### src/rtl/imem_boot_loader.sv
// ============================================================================
//  Module   : imem_boot_loader
//  Purpose  : Framed byte-stream loader for IMEM port A; holds the CPU in
//             reset until the image is written. LOADER_CHECKSUM_EN adds a
//             trailing XOR checksum byte.
//  Revision : 1.0  initial release
// ============================================================================
`default_nettype none

module imem_boot_loader #(
   parameter int         ADDR_W    = 12,
   parameter int         MAX_WORDS = 4096,
   parameter logic [7:0] SYNC_BYTE = 8'hA5
) (
   input  logic              clk,
   input  logic              rst,
   input  logic [7:0]        rx_data,
   input  logic              rx_valid,
   output logic              rx_ready,
   output logic [3:0]        imem_wea,
   output logic [ADDR_W-1:0] imem_addra,
   output logic [31:0]       imem_dina,
   output logic              cpu_rst,
   output logic              load_done,
   output logic              load_err,
   output logic [ADDR_W:0]   words_loaded
);

   typedef enum logic [2:0] {
      S_IDLE  = 3'd0,
      S_LEN0  = 3'd1,
      S_LEN1  = 3'd2,
      S_DATA  = 3'd3,
      S_WRITE = 3'd4,
`ifdef LOADER_CHECKSUM_EN
      S_CSUM  = 3'd5,
`endif
      S_DONE  = 3'd6,
      S_ERR   = 3'd7
   } state_t;

   state_t          r_state;
   logic [1:0]      r_byteIdx;
   logic [23:0]     r_word;
   logic [7:0]      r_lenLo;
   logic [ADDR_W:0] r_wordCount;
`ifdef LOADER_CHECKSUM_EN
   logic [7:0]      r_csum;
`endif

   logic            w_take;
   logic [15:0]     w_lenN;
   logic [ADDR_W:0] w_nextCount;

   assign w_take      = rx_valid && rx_ready;
   assign w_lenN      = {rx_data, r_lenLo};
   assign w_nextCount = words_loaded + 1'b1;

   always_ff @(posedge clk) begin
      if (rst) begin
         r_state      <= S_IDLE;
         r_byteIdx    <= 2'd0;
         r_word       <= 24'd0;
         r_lenLo      <= 8'd0;
         r_wordCount  <= '0;
         rx_ready     <= 1'b1;
         imem_wea     <= 4'h0;
         imem_addra   <= '0;
         imem_dina    <= 32'd0;
         cpu_rst      <= 1'b1;
         load_done    <= 1'b0;
         load_err     <= 1'b0;
         words_loaded <= '0;
`ifdef LOADER_CHECKSUM_EN
         r_csum       <= 8'd0;
`endif
      end else begin
         imem_wea <= 4'h0;
         case (r_state)
            S_IDLE: begin
`ifdef LOADER_CHECKSUM_EN
               r_csum <= 8'd0;
`endif
               if (w_take && rx_data == SYNC_BYTE)
                  r_state <= S_LEN0;
            end

            S_LEN0: begin
               if (w_take) begin
                  r_lenLo <= rx_data;
`ifdef LOADER_CHECKSUM_EN
                  r_csum  <= r_csum ^ rx_data;
`endif
                  r_state <= S_LEN1;
               end
            end

            S_LEN1: begin
               if (w_take) begin
`ifdef LOADER_CHECKSUM_EN
                  r_csum <= r_csum ^ rx_data;
`endif
                  if (32'(w_lenN) > MAX_WORDS) begin
                     r_state  <= S_ERR;
                     rx_ready <= 1'b0;
                     load_err <= 1'b1;
                  end else if (w_lenN == 16'd0) begin
`ifdef LOADER_CHECKSUM_EN
                     r_state   <= S_CSUM;
`else
                     r_state   <= S_DONE;
                     rx_ready  <= 1'b0;
                     cpu_rst   <= 1'b0;
                     load_done <= 1'b1;
`endif
                  end else begin
                     r_wordCount <= w_lenN[ADDR_W:0];
                     r_byteIdx   <= 2'd0;
                     r_state     <= S_DATA;
                  end
               end
            end

            S_DATA: begin
               if (w_take) begin
`ifdef LOADER_CHECKSUM_EN
                  r_csum <= r_csum ^ rx_data;
`endif
                  r_byteIdx <= r_byteIdx + 2'd1;
                  case (r_byteIdx)
                     2'd0: r_word[7:0]   <= rx_data;
                     2'd1: r_word[15:8]  <= rx_data;
                     2'd2: r_word[23:16] <= rx_data;
                     default: begin
                        // Registered write strobe: lands in the cycle after the 4th byte.
                        imem_wea   <= 4'hF;
                        imem_addra <= words_loaded[ADDR_W-1:0];
                        imem_dina  <= {rx_data, r_word};
                        rx_ready   <= 1'b0;
                        r_state    <= S_WRITE;
                     end
                  endcase
               end
            end

            S_WRITE: begin
               words_loaded <= w_nextCount;
               if (w_nextCount == r_wordCount) begin
`ifdef LOADER_CHECKSUM_EN
                  rx_ready  <= 1'b1;
                  r_state   <= S_CSUM;
`else
                  r_state   <= S_DONE;
                  cpu_rst   <= 1'b0;
                  load_done <= 1'b1;
`endif
               end else begin
                  rx_ready <= 1'b1;
                  r_state  <= S_DATA;
               end
            end

`ifdef LOADER_CHECKSUM_EN
            S_CSUM: begin
               if (w_take) begin
                  rx_ready <= 1'b0;
                  if (rx_data == r_csum) begin
                     r_state   <= S_DONE;
                     cpu_rst   <= 1'b0;
                     load_done <= 1'b1;
                  end else begin
                     r_state  <= S_ERR;
                     load_err <= 1'b1;
                  end
               end
            end
`endif

            S_DONE: begin
               rx_ready <= 1'b0;
            end

            S_ERR: begin
               rx_ready <= 1'b0;
            end

            default: begin
               r_state  <= S_ERR;
               rx_ready <= 1'b0;
               load_err <= 1'b1;
            end
         endcase
      end
   end

endmodule

`default_nettype wire
### config.mk
export PLATFORM = asap7
export DESIGN_NAME = imem_boot_loader
export DESIGN_NICKNAME = d
export VERILOG_FILES = /design/src/rtl/imem_boot_loader.sv
export SDC_FILE = /design/constraint.sdc
export NUM_CORES = 1
export LEC_CHECK = 0
export CAP_MARGIN = 30
export CORE_MARGIN = 2.5
export CORE_UTILIZATION = 50
export CORNER = WC
export CTS_CLUSTER_DIAMETER = 10
export CTS_CLUSTER_SIZE = 12
export DETAILED_ROUTE_END_ITERATION = 8
export DONT_BUFFER_PORTS = 1
export GPL_TIMING_DRIVEN = 0
export PLACE_DENSITY = 0.68
export SYNTH_ARGS = -nofsm -noshare
export SYNTH_HDL_FRONTEND = slang
export SYNTH_SLANG_ARGS = --single-unit
### constraint.sdc
# times in ps, capacitances in fF
create_clock -name clk -period 775 [get_ports clk]
set_clock_uncertainty 10 [all_clocks]
set_input_delay 155 -clock clk [delete_from_list [all_inputs] [get_ports clk]]
set_output_delay 155 -clock clk [all_outputs]
set_load 1 [all_outputs]
# ---- Word level (Yosys, flattened, before mapping)
# Index checks and enable logic that the tools add are counted.
dict set report word_totals {
  inputBits 11
  ff_bits 115
  wordCells 105
}
dict set report op_classes {
  eq_ne 22
  reduce_logical 23
  n_mux 34
  n_lt_le_gt_ge 1
  add_sub_neg 2
  n_bitwise 8
}
# operator n
set ops {}
lappend ops {{$mux 3} 8}
lappend ops {{$ne 2x2->1 const B} 11}
lappend ops {{$pmux 3 s6} 1}
lappend ops {{$gt 16x13->1 const B} 1}
lappend ops {{$logic_not 16->1} 1}
lappend ops {{$mux 1} 15}
lappend ops {{$reduce_and 3->1} 5}
lappend ops {{$add 13x1->13 const B} 1}
lappend ops {{$eq 13x13->1} 1}
lappend ops {{$reduce_and 6->1} 2}
lappend ops {{$reduce_and 5->1} 2}
lappend ops {{$eq 3x3->1 const B} 3}
lappend ops {{$eq 8x8->1 const B} 1}
lappend ops {{$mux 2} 4}
lappend ops {{$not 1->1} 8}
lappend ops {{$eq 3x2->1 const B} 2}
lappend ops {{$pmux 1 s2} 3}
lappend ops {{$reduce_or 3->1} 2}
lappend ops {{$reduce_or 6->1} 1}
lappend ops {{$mux 4} 1}
lappend ops {{$pmux 1 s4} 1}
lappend ops {{$pmux 2 s2} 1}
lappend ops {{$reduce_and 4->1} 1}
lappend ops {{$reduce_bool 2->1} 2}
lappend ops {{other kinds (10)} 12}

# ---- Logic depth before layout (Yosys ltp)
# Gate-level depths: netlist of the first run.
dict set report logic_depth {
  word_depth 5
  ltp_mapped 10
  ltp_nobuf 6
}

# ---- Least setup slack after synthesis of the first run
# No wires, ideal clock.
dict set report synth_timing {
  path_type {reg-to-reg}
  startpoint {register words_loaded[4]}
  endpoint {register r_state[0]}
  setup_time_ps 7.9
  setup_slack_ps 196.7
  required_time_ps 757.1
  arrival_time_ps 560.4
  stages_incl_launch_ff 9
  synth_period_minus_slack_ps 578.3
  n_path_buf 2
  cell_sequence {DFFHQNx1 -> BUFx12f -> OR4x2 -> OR5x1 -> OR4x1 -> OA211x2 -> OR5x1 -> OA211x2 -> BUFx6f}
}
dict set report synth_via {
  elab_chain_cells 4
}
# item line
set synth_rtl {}
lappend synth_rtl {{start, declared} 26} ;# output logic [ADDR_W:0] words_loaded
lappend synth_rtl {{start signal, assigned} 147} ;# words_loaded <= w_nextCount;
lappend synth_rtl {{$add 13x1->13} 57} ;# assign w_nextCount = words_loaded + 1'b1;
lappend synth_rtl {{$eq 13x13->1} 148} ;# if (w_nextCount == r_wordCount) begin
lappend synth_rtl {{$mux 3} 148}
lappend synth_rtl {{$pmux 3 s6} 79} ;# case (r_state)
lappend synth_rtl {{end signal, assigned} 61} ;# r_state <= S_IDLE;
lappend synth_rtl {{end signal, assigned} 85} ;# r_state <= S_LEN0;
lappend synth_rtl {{end signal, assigned} 153} ;# r_state <= S_DONE;
lappend synth_rtl {{end, declared} 42} ;# state_t r_state;
# No other way between the ends.
# A chain may end at the register's enable or synchronous reset.

# ---- Worst setup path after layout of the first run
# Ends and elaborated chain as after synthesis.

==> impl_results.md, run 1 <==
- Outcome: finished clean
- Post-DR wirelength/cell: approximately 2.2 um
- Multi-input combinational cell area: approximately 37 um^2
- Ratio of cells with drive above 1 in the final layout: 44.3%
- Dpl hpwl: about 1300 um
- Largest net degree at the start of global routing: 18
- Crit path cell chain: BUFx12f, OR4x2, OR5x1, OR4x1, OA211x2, OR5x1, OA211x2, BUFx6f
- Worst-path maximum fanout: 8
- Via count: 5,577
- Crit path max-delay family: simple AND/OR/NAND/NOR gates
- Simple-Gate Fraction of Synth Area: between 20% and 30%
- Post-synthesis cell area: about 84 um^2
- 1st-pass router iterations: 4
- IO Pins: 76
- Synth top area share: between 30% and 40%
- Peak VDD IR: ~0.91 mV
- M4 wire len: about 190 um
- Synth area leader: DFFHQNx1
- Number of synthesized register bits: ~110
- Tot GR Track Use: approximately 6.5%
- Most frequent cells after synthesis: 132 x BUFx2, 112 x DFFHQNx1, 102 x NAND2x1
- Fillcell total: 835
- Die area: between 300 and 400 um^2
- Clock Tree Buf Depth: 2
- Nets: ~700
- CP startpoint kind: flip-flop
- Period utilisation layout: between 70 and 80%
- Top_reg_cell synth: DFFHQNx1
- Area growth syn-to-layout: 5.89%
- Tightest Hold Check Type: primary input to flip-flop
- Wire length on M2: around 670 um
- DRC viols: 0
- CTS Sinks: between 100 and 150
- Mapped Cells: between 600 and 700
- Die height: 18.0 um
- Crit end category: flip-flop
- Drt total wl: around 1800 um
- Pwr Density: around 2600 nW/um^2
- Worst-margin pin slew: ~110 ps
- Top cells by area, synth: DFFHQNx1 39%, OA211x2 13%, BUFx2 11%
- Warnings from Yosys: 1
- Port bufs: 0
- Antenna-violating nets left: 0
- Seq/Total Area, Yosys: 38.8%
- Final setup violation count: 0
- Sequential cell area: roughly 33 um^2
- Slowest cell on crit path: DFFHQNx1
- Xor and xnor area share after synthesis: around 4.0%
- Core area: approximately 160 um^2
- Syn nets: between 700 and 800
- Slew HR: between 60% and 70%
- CP arrival: about 710 ps
- Final hold violation count: 0
- Chip width: 18.0 um
- Post-synthesis area per instance: roughly 0.12 um^2
- DR WL M3: between 800 and 900 um
- Post-route insts no fill: 800
- Cts repair resizes: 0
- N_diodes: 0
- Crit-path max cell delay: ~98 ps
- Clock latency at the later pin of the worst-skew pair: between 90 and 100 ps
- Max Fclk: about 1600 MHz
- CP Class: flip-flop to flip-flop
- First-pass GRT wire length: about 2700 um
- RSZ-0062 raised after global routing: no
- Number of global-route vias before repair: slightly above 5,000
- GRT overflow: 0
- Placed cell count: 784
- Rows: 47
- Netlist cell types: 36
- H-tree levels: 3
- Main combinational cell family by area after synthesis: simple AND/OR/NAND/NOR gates
- Post-CTS Setup Bufs: 0
- Initial DRC count: 143
- CP bufs+invs: 2
- Hold_buf cts: 0
- Fraction of registers with async set/reset: 0%
- Setup ws final: 159 ps
- Post-detailed-route via-to-cell ratio: ~7
- Tot Pwr: 0.235 mW
- Root buf cell: BUFx4
- Clk slew on worst S/H paths: ~46 ps
- Adder-Cell Fraction of Synth Area: 0%
- Slew Limit Fails: 0
- Total CTS buffers: 9
- Count leader, synth: BUFx2
- Worst hold margin: 73.8 ps
- Starting density of the core: between 50% and 60%
- Cell leakage power: about 1300 nW
- Fin crit period: roughly 620 ps
- Complex-gate fraction of the synthesized area: between 10% and 20%
- Post-route setup TNS: 0 ps
- Max_cap viols: 0
- Pre-CTS setup slack: 160 ps
- CTS tree: built
- Routability cong.: approximately 0.54
- Req. time, crit path: 864 ps
## area by class of cell
cell class | count | area share (%)
buffer | 143 | 12.3
tap | 94 | 3.07
clock buffer | 14 | 2.04
inverter | 85 | 4.17
clock inverter | 2 | 0.441
sequential | 112 | 36.6
multi-input combinational | 350 | 41.4
## cell usage in the layout, fill, tap and decap left out, types with 5 or more instances in the layout
cell,instances
AND2x2,8
AND3x1,18
AND4x1,6
AO21x1,7
BUFx2,134
BUFx3,5
BUFx4,9
DFFHQNx1,112
INVx1,85
NAND2x1,102
NOR2x1,8
OA211x2,95
OA21x2,5
OAI21x1,5
OR2x2,15
OR3x1,16
OR4x1,13
OR5x1,5
XNOR2x2,14
XOR2x2,7
## worst paths after layout
kind,slack (ps),cells after the start,startpoint,endpoint
max,159,8,words_loaded[4],r_state[0]
min,74,2,rst,load_done
max reg2reg,159,8,words_loaded[4],r_state[0]
min reg2reg,98,2,load_err,load_err
## registers in the layout, summed over array words and instances (netlist names)
register      flops
r_lenLo           8
cpu_rst           1
imem_dina        32
imem_addra       12
r_word           24
words_loaded     13
r_wordCount      13
load_err          1
load_done         1
r_byteIdx         2
rx_ready          1
r_state           3
imem_wea          1
## layer usage
layer	vias up	GRT usage [%]	share of wire (%)
M7	-	0	0
M6	0	0	0
M5	0	1.51	2.3
M4	59	3.04	11
M3	298	13.5	49
M2	3011	13.4	38
M1	2209	-	-
## kinds of logic after synthesis
kind of cell | after synthesis
AO/OA/AOI/OAI | 124
flip-flops | 112
buffers and inverters | 228
XOR/XNOR | 21
AND/OR/NAND/NOR | 205
## through the flow
stage	instance area [um^2]	util, %
6_report	89.2	54.5
2_1_floorplan	84.2	-
4_1_cts	89.2	54.5
5_1_grt	89.2	54.5
3_5_place_dp	87.0	53.1
3_3_place_gp	87.0	53.1
## report_power, final
part	switching [mW]	internal, mW	leakage [nW]	total [mW]
Clock	0.0431	0.0358	35.7	0.0790
Combinational	0.00915	0.00763	1020	0.0178
Sequential	0.00135	0.136	283	0.138
Total	0.0536	0.180	1340	0.235
No activity file was read; power rests on OpenSTA's default activity.
==> run 2: changes to the inputs <==
Clock period 775 ps to 620 ps, I/O delays scaled along.
==> impl_results.md, run 2 (synthesized netlist as in run 1, its figures left out) <==
- Outcome: finished clean
- Peak VDD IR: 1.14 mV (+25%)
- Int Power: 0.225 mW (+25%)
- Largest net degree at the start of global routing: 18 (unchanged)
- Post-CTS Setup Bufs: 0 (unchanged)
- Port bufs: 0 (unchanged)
- Cell Area, Placed: 87.0 um^2 (unchanged)
- Chip width: 18.0 um (unchanged)
- Clock Tree Buf Depth: 2 (unchanged)
- IO Pins: 76 (unchanged)
- Post-detailed-route via-to-cell ratio: 6.95 (-0.27%)
- Crit-path max cell delay: 98 ps (about the same)
- Post-route setup TNS: 0 ps (unchanged)
- Clk slew on worst S/H paths: 45 ps (about the same)
- Clk pwr share: 33.7% (about the same)
- Hold_buf cts: 0 (unchanged)
- Via count: 5,562 (-0.27%)
- Most frequent cells in the layout: 134 x BUFx2, 112 x DFFHQNx1, 102 x NAND2x1, 95 x OA211x2, 85 x INVx1
- Final hold violation count: 0 (unchanged)
- Sw Share: 22.9% (about the same)
- Slowest cell on crit path: DFFHQNx1
- Fin crit period: 605 ps (-10.4 ps)
- Cts repair resizes: 0 (unchanged)
- Antenna-violating nets left: 0 (unchanged)
- Crit path cell chain: BUFx12f, OR4x2, OR5x1, OR4x1, OA211x2, OR5x1, OA211x2, BUFx6f
- Most common cell after layout, fill and taps aside: BUFx2
- GRT overflow: 0 (unchanged)
- RSZ-0062 raised after global routing: no
- Reg-to-Reg End: r_state[0]
- First-pass GRT wire length: 2690 um (unchanged)
- Hold-critical path depth: 2 (unchanged)
- Crit end category: flip-flop
- Worst Hold End: load_done
- P_sw: 0.0669 mW (+25%)
- Largest regs: imem_dina x32, r_word x24
- N_diodes: 0 (unchanged)
- Req. time, crit path: 708 ps (-156 ps)
- Drt total wl: 1750 um (about the same)
- CP startpoint kind: flip-flop
- Total CTS buffers: 9 (unchanged)
- Die height: 18.0 um (unchanged)
- CP Class: flip-flop to flip-flop
- Area growth syn-to-layout: 5.89% (unchanged)
- Final setup violation count: 0 (unchanged)
- Multi-input combinational cell area: 36.9 um^2 (unchanged)
- Hold path start: rst
- Largest register by flop count: imem_dina
- Post-DR wirelength/cell: 2.19 um (about the same)
- Nets: 712 (unchanged)
- Die area: 323 um^2 (unchanged)
- Final instance area: 89.2 um^2 (unchanged)
- Rows: 47 (unchanged)
- Worst-margin pin slew: 109 ps (+0.0141 ps)
- Routability cong.: 0.543 (unchanged)
- Dpl hpwl: 1330 um (unchanged)
- Pwr Density: 3280 nW/um^2 (+25%)
- Fillcell total: 835 (unchanged)
- Number of flip-flops in the largest register: 32 (unchanged)
- Root buf cell: BUFx4
- Core area: 164 um^2 (unchanged)
- CTS tree: built
- H-tree levels: 3 (unchanged)
- Number of global-route vias before repair: 5,103 (unchanged)
- Comb pwr share: 7.5% (about the same)
- Cell leakage power: 1340 nW (unchanged)
- Tot GR Track Use: 6.49% (unchanged)
- Period utilisation layout: 97.7% (+18 points)
- Ratio of cells with drive above 1 in the final layout: 44.3% (unchanged)
- Tightest Hold Check Type: primary input to flip-flop
- Starting density of the core: 51.4% (unchanged)
- Sequential share of power: 58.8% (about the same)
- DRC viols: 0 (unchanged)
- Sequential cell area: 32.7 um^2 (unchanged)
- Max_cap viols: 0 (unchanged)
- Max Fclk: 1650 MHz (+1.7%)
- Slew Limit Fails: 0 (unchanged)
- Clock latency at the later pin of the worst-skew pair: 99 ps (about the same)
- CP arrival: 694 ps (-11 ps)
- Slew HR: 65.9% (about the same)
- Initial DRC count: 145 (+1.4%)
- Worst r2r path cells: 8 (unchanged)
- Reg2Reg Launch Point: words_loaded[4]
- CTS Sinks: 112 (unchanged)
- FF-to-FF setup slack: 15 ps (-145 ps)
- Worst-path maximum fanout: 8 (unchanged)
- 1st-pass router iterations: 4 (unchanged)
## run 2: worst max path at each step
stage / from / endpoint / depth (start not counted)
final: words_loaded[4] / r_state[0] / 8
after global routing: words_loaded[4] / r_state[0] / 8
after CTS: words_loaded[4] / r_state[0] / 8
after detailed placement: words_loaded[4] / r_state[0] / 8
after global placement: words_loaded[4] / r_state[0] / 8
after floorplan: words_loaded[4] / r_state[0] / 8
## run 2: worst max-delay path: cells and delay by family (launching register included)
kind	cells	cell delay, ps
and+or+nand+nor	4	312
DFF	1	98
buffers and inverters	2	65
AOI/OAI and AO/OA	2	119
## run 2: area by class of cell
| cell class | instances | share of cell area, % |
|---|---|---|
| well taps | 94 | 3.07 |
| clock buffers | 14 | 2.04 |
| plain buffers | 143 | 12.3 |
| clock inverters | 2 | 0.441 |
| inverters | 85 | 4.17 |
| flip-flops and latches | 112 | 36.6 |
| multi-input cells | 350 | 41.4 |
## run 2: per-stage QoR
stage / total power [mW] / cells / utilization, % / worst slack [ps] / hold slack (ps)
after detailed placement: 0.202 / 784 / 53.1 / 16.0 / 98.4
after global routing: 0.300 / 800 / 54.5 / 7.08 / 38.9
after global placement: 0.201 / 784 / 53.1 / 19.5 / 99.6
after floorplan: 0.199 / 690 / - / 41.7 / 92.4
final: 0.293 / 800 / 54.5 / 14.5 / 43.2
after CTS: 0.294 / 800 / 54.5 / 6.99 / 40.8
## run 2: power by group through the flow
stage	clock network (mW)	registers [mW]	logic, mW
after global placement	0	0.180	0.0216
after global routing	0.105	0.172	0.0232
final	0.0987	0.172	0.0219
after CTS	0.100	0.172	0.0220
after detailed placement	0	0.180	0.0219
after floorplan	0	0.180	0.0190
## run 2: layer usage
metal,vias to the layer above,global-route usage (%),wire length [um]
M5,0,1.51,41
M2,3004,13.4,669
M7,-,0,0
M1,2209,-,-
M3,292,13.5,853
M4,57,3.04,188
M6,0,0,0
==> run 3: changes to the inputs <==
Settings changed: REMOVE_ABC_BUFFERS set to 1.
==> impl_results.md, run 3 (synthesized netlist as in run 1, its figures left out) <==
- Outcome: finished clean
- Wire length on M2: 583 um (-13%)
- Drt total wl: 1500 um (-14%)
- Hold-critical path depth: 1 (-1)
- First-pass GRT wire length: 2330 um (-14%)
- Cell leakage power: 1110 nW (-17%)
- Post-detailed-route via-to-cell ratio: 7.36 (+5.8%)
- Die area: 323 um^2 (unchanged)
- Share of the core filled with cells: 49.1% (-5.4 points)
- Post-route insts no fill: 670 (-16%)
- Total CTS buffers: 9 (unchanged)
- Worst hold margin: 11.1 ps (-32.0 ps)
- Rows: 47 (unchanged)
- Req. time, crit path: 708 ps (about the same)
- Largest register by flop count: imem_dina
- Fin crit period: 598 ps (-7.34 ps)
- Die height: 18.0 um (unchanged)
- Tot GR Track Use: 5.57% (-0.92 points)
- Slew Limit Fails: 0 (unchanged)
- Core area: 164 um^2 (unchanged)
- Cell Area, Placed: 77.9 um^2 (-10%)
- Final hold violation count: 0 (unchanged)
- Hold path start: rst
- GRT overflow: 0 (unchanged)
- DRC viols: 0 (unchanged)
- CP arrival: 686 ps (-8 ps)
- CTS tree: built
- Initial DRC count: 185 (+28%)
- Hold_buf cts: 1 (+1)
- CP startpoint kind: flip-flop
- FF-to-FF setup slack: 22 ps (+7 ps)
- IO Pins: 76 (unchanged)
- Largest regs: imem_dina x32, r_word x24
- M4 wire len: 140 um (-26%)
- Crit end category: flip-flop
- Worst r2r path cells: 6 (-2)
- Tot Pwr: 0.281 mW (-3.9%)
- Slew HR: 31.6% (-34 points)
- Pre-CTS setup slack: 32.1 ps (+16.2 ps)
- Cts repair resizes: 0 (unchanged)
- RSZ-0062 raised after global routing: no
- Via count: 4,928 (-11%)
- Post-CTS Setup Bufs: 0 (unchanged)
- Most frequent cells in the layout: 112 x DFFHQNx1, 102 x NAND2x1, 95 x OA211x2, 84 x INVx1, 18 x AND3x1
- Chip width: 18.0 um (unchanged)
- H-tree levels: 3 (unchanged)
- N_diodes: 0 (unchanged)
- Number of global-route vias before repair: 4,469 (-12%)
- Post-route setup TNS: 0 ps (unchanged)
- Routability cong.: 0.561 (+3.2%)
- Post-DR wirelength/cell: 2.24 um (+2.2%)
- Largest net degree at the start of global routing: 45 (+27)
- Port bufs: 0 (unchanged)
- CP Class: flip-flop to flip-flop
- 1st-pass router iterations: 3 (-1)
- Setup ws final: 21.8 ps (+7.34 ps)
- DR WL M3: 706 um (-17%)
- Reg2Reg Launch Point: words_loaded[1]
- Worst Hold End: cpu_rst
- Starting density of the core: 51.4% (unchanged)
- Max Fclk: 1670 MHz (+1.2%)
- Worst-path maximum fanout: 12 (+4)
- Pwr Density: 3500 nW/um^2 (+6.6%)
- Period utilisation layout: 96.5% (-1.2 points)
- Clk slew on worst S/H paths: 48 ps (+4 ps)
- Clock Tree Buf Depth: 2 (unchanged)
- Max_cap viols: 0 (unchanged)
- Placed cell count: 652 (-17%)
- CTS Sinks: 112 (unchanged)
- Ratio of cells with drive above 1 in the final layout: 31.9% (-12 points)
- Root buf cell: BUFx4
- Most common cell after layout, fill and taps aside: DFFHQNx1
- Number of flip-flops in the largest register: 32 (unchanged)
- Final setup violation count: 0 (unchanged)
- Nets: 583 (-18%)
- Tightest Hold Check Type: primary input to flip-flop
- Dpl hpwl: 1080 um (-18%)
- Area growth syn-to-layout: -4.54%
- Final instance area: 80.4 um^2 (-9.8%)
- Antenna-violating nets left: 0 (unchanged)
- Clock latency at the later pin of the worst-skew pair: 101 ps (+2 ps)
- Reg-to-Reg End: rx_ready
- Peak VDD IR: 1.20 mV (+5.3%)
- Worst-margin pin slew: 219 ps (+110 ps)
-- run 3: critical path, cell delays in order, from the launching register on --
cell      delay (ps)
DFFHQNx1         125
OR3x1            104
OR5x1            100
OR4x1             61
OA211x2           63
OR5x1             75
AO221x2           56
-- run 3: how the worst max path moves through the flow --
stage	startpoint	endpoint	slack, ps	cells past startpoint
6_report	words_loaded[1]	rx_ready	22	6
5_1_grt	words_loaded[1]	rx_ready	7	6
4_1_cts	words_loaded[1]	rx_ready	22	6
3_5_place_dp	words_loaded[1]	rx_ready	32	6
3_3_place_gp	r_state[0]	imem_dina[26]	-335	5
2_1_floorplan	r_state[0]	imem_dina[24]	-212	5
-- run 3: layout make-up --
type	instances	area, um^2
fill	791	83.4
multi-input combinational	350	36.9
sequential	112	32.7
inverter	85	3.75
tap	94	2.74
timing repair buffer	14	2.26
clock buffer	10	1.12
clock inverter	5	0.991
-- run 3: routing by layer --
layer  vias to the layer above  GRT usage (%)  part of all wire, %
M7                           -              0                    0
M6                           0              0                    0
M5                           0           2.12                  4.5
M4                          69           1.87                  9.3
M3                         265           11.0                   47
M2                        2644           12.2                   39
M1                        1950              -                    -
-- run 3: power by group --
group / switching (mW) / total, mW / internal (mW)
clock: 0.0593 / 0.0904 / 0.0311
combinational: 0.00921 / 0.0181 / 0.00809
sequential: 0.00248 / 0.173 / 0.170
total: 0.0709 / 0.281 / 0.209
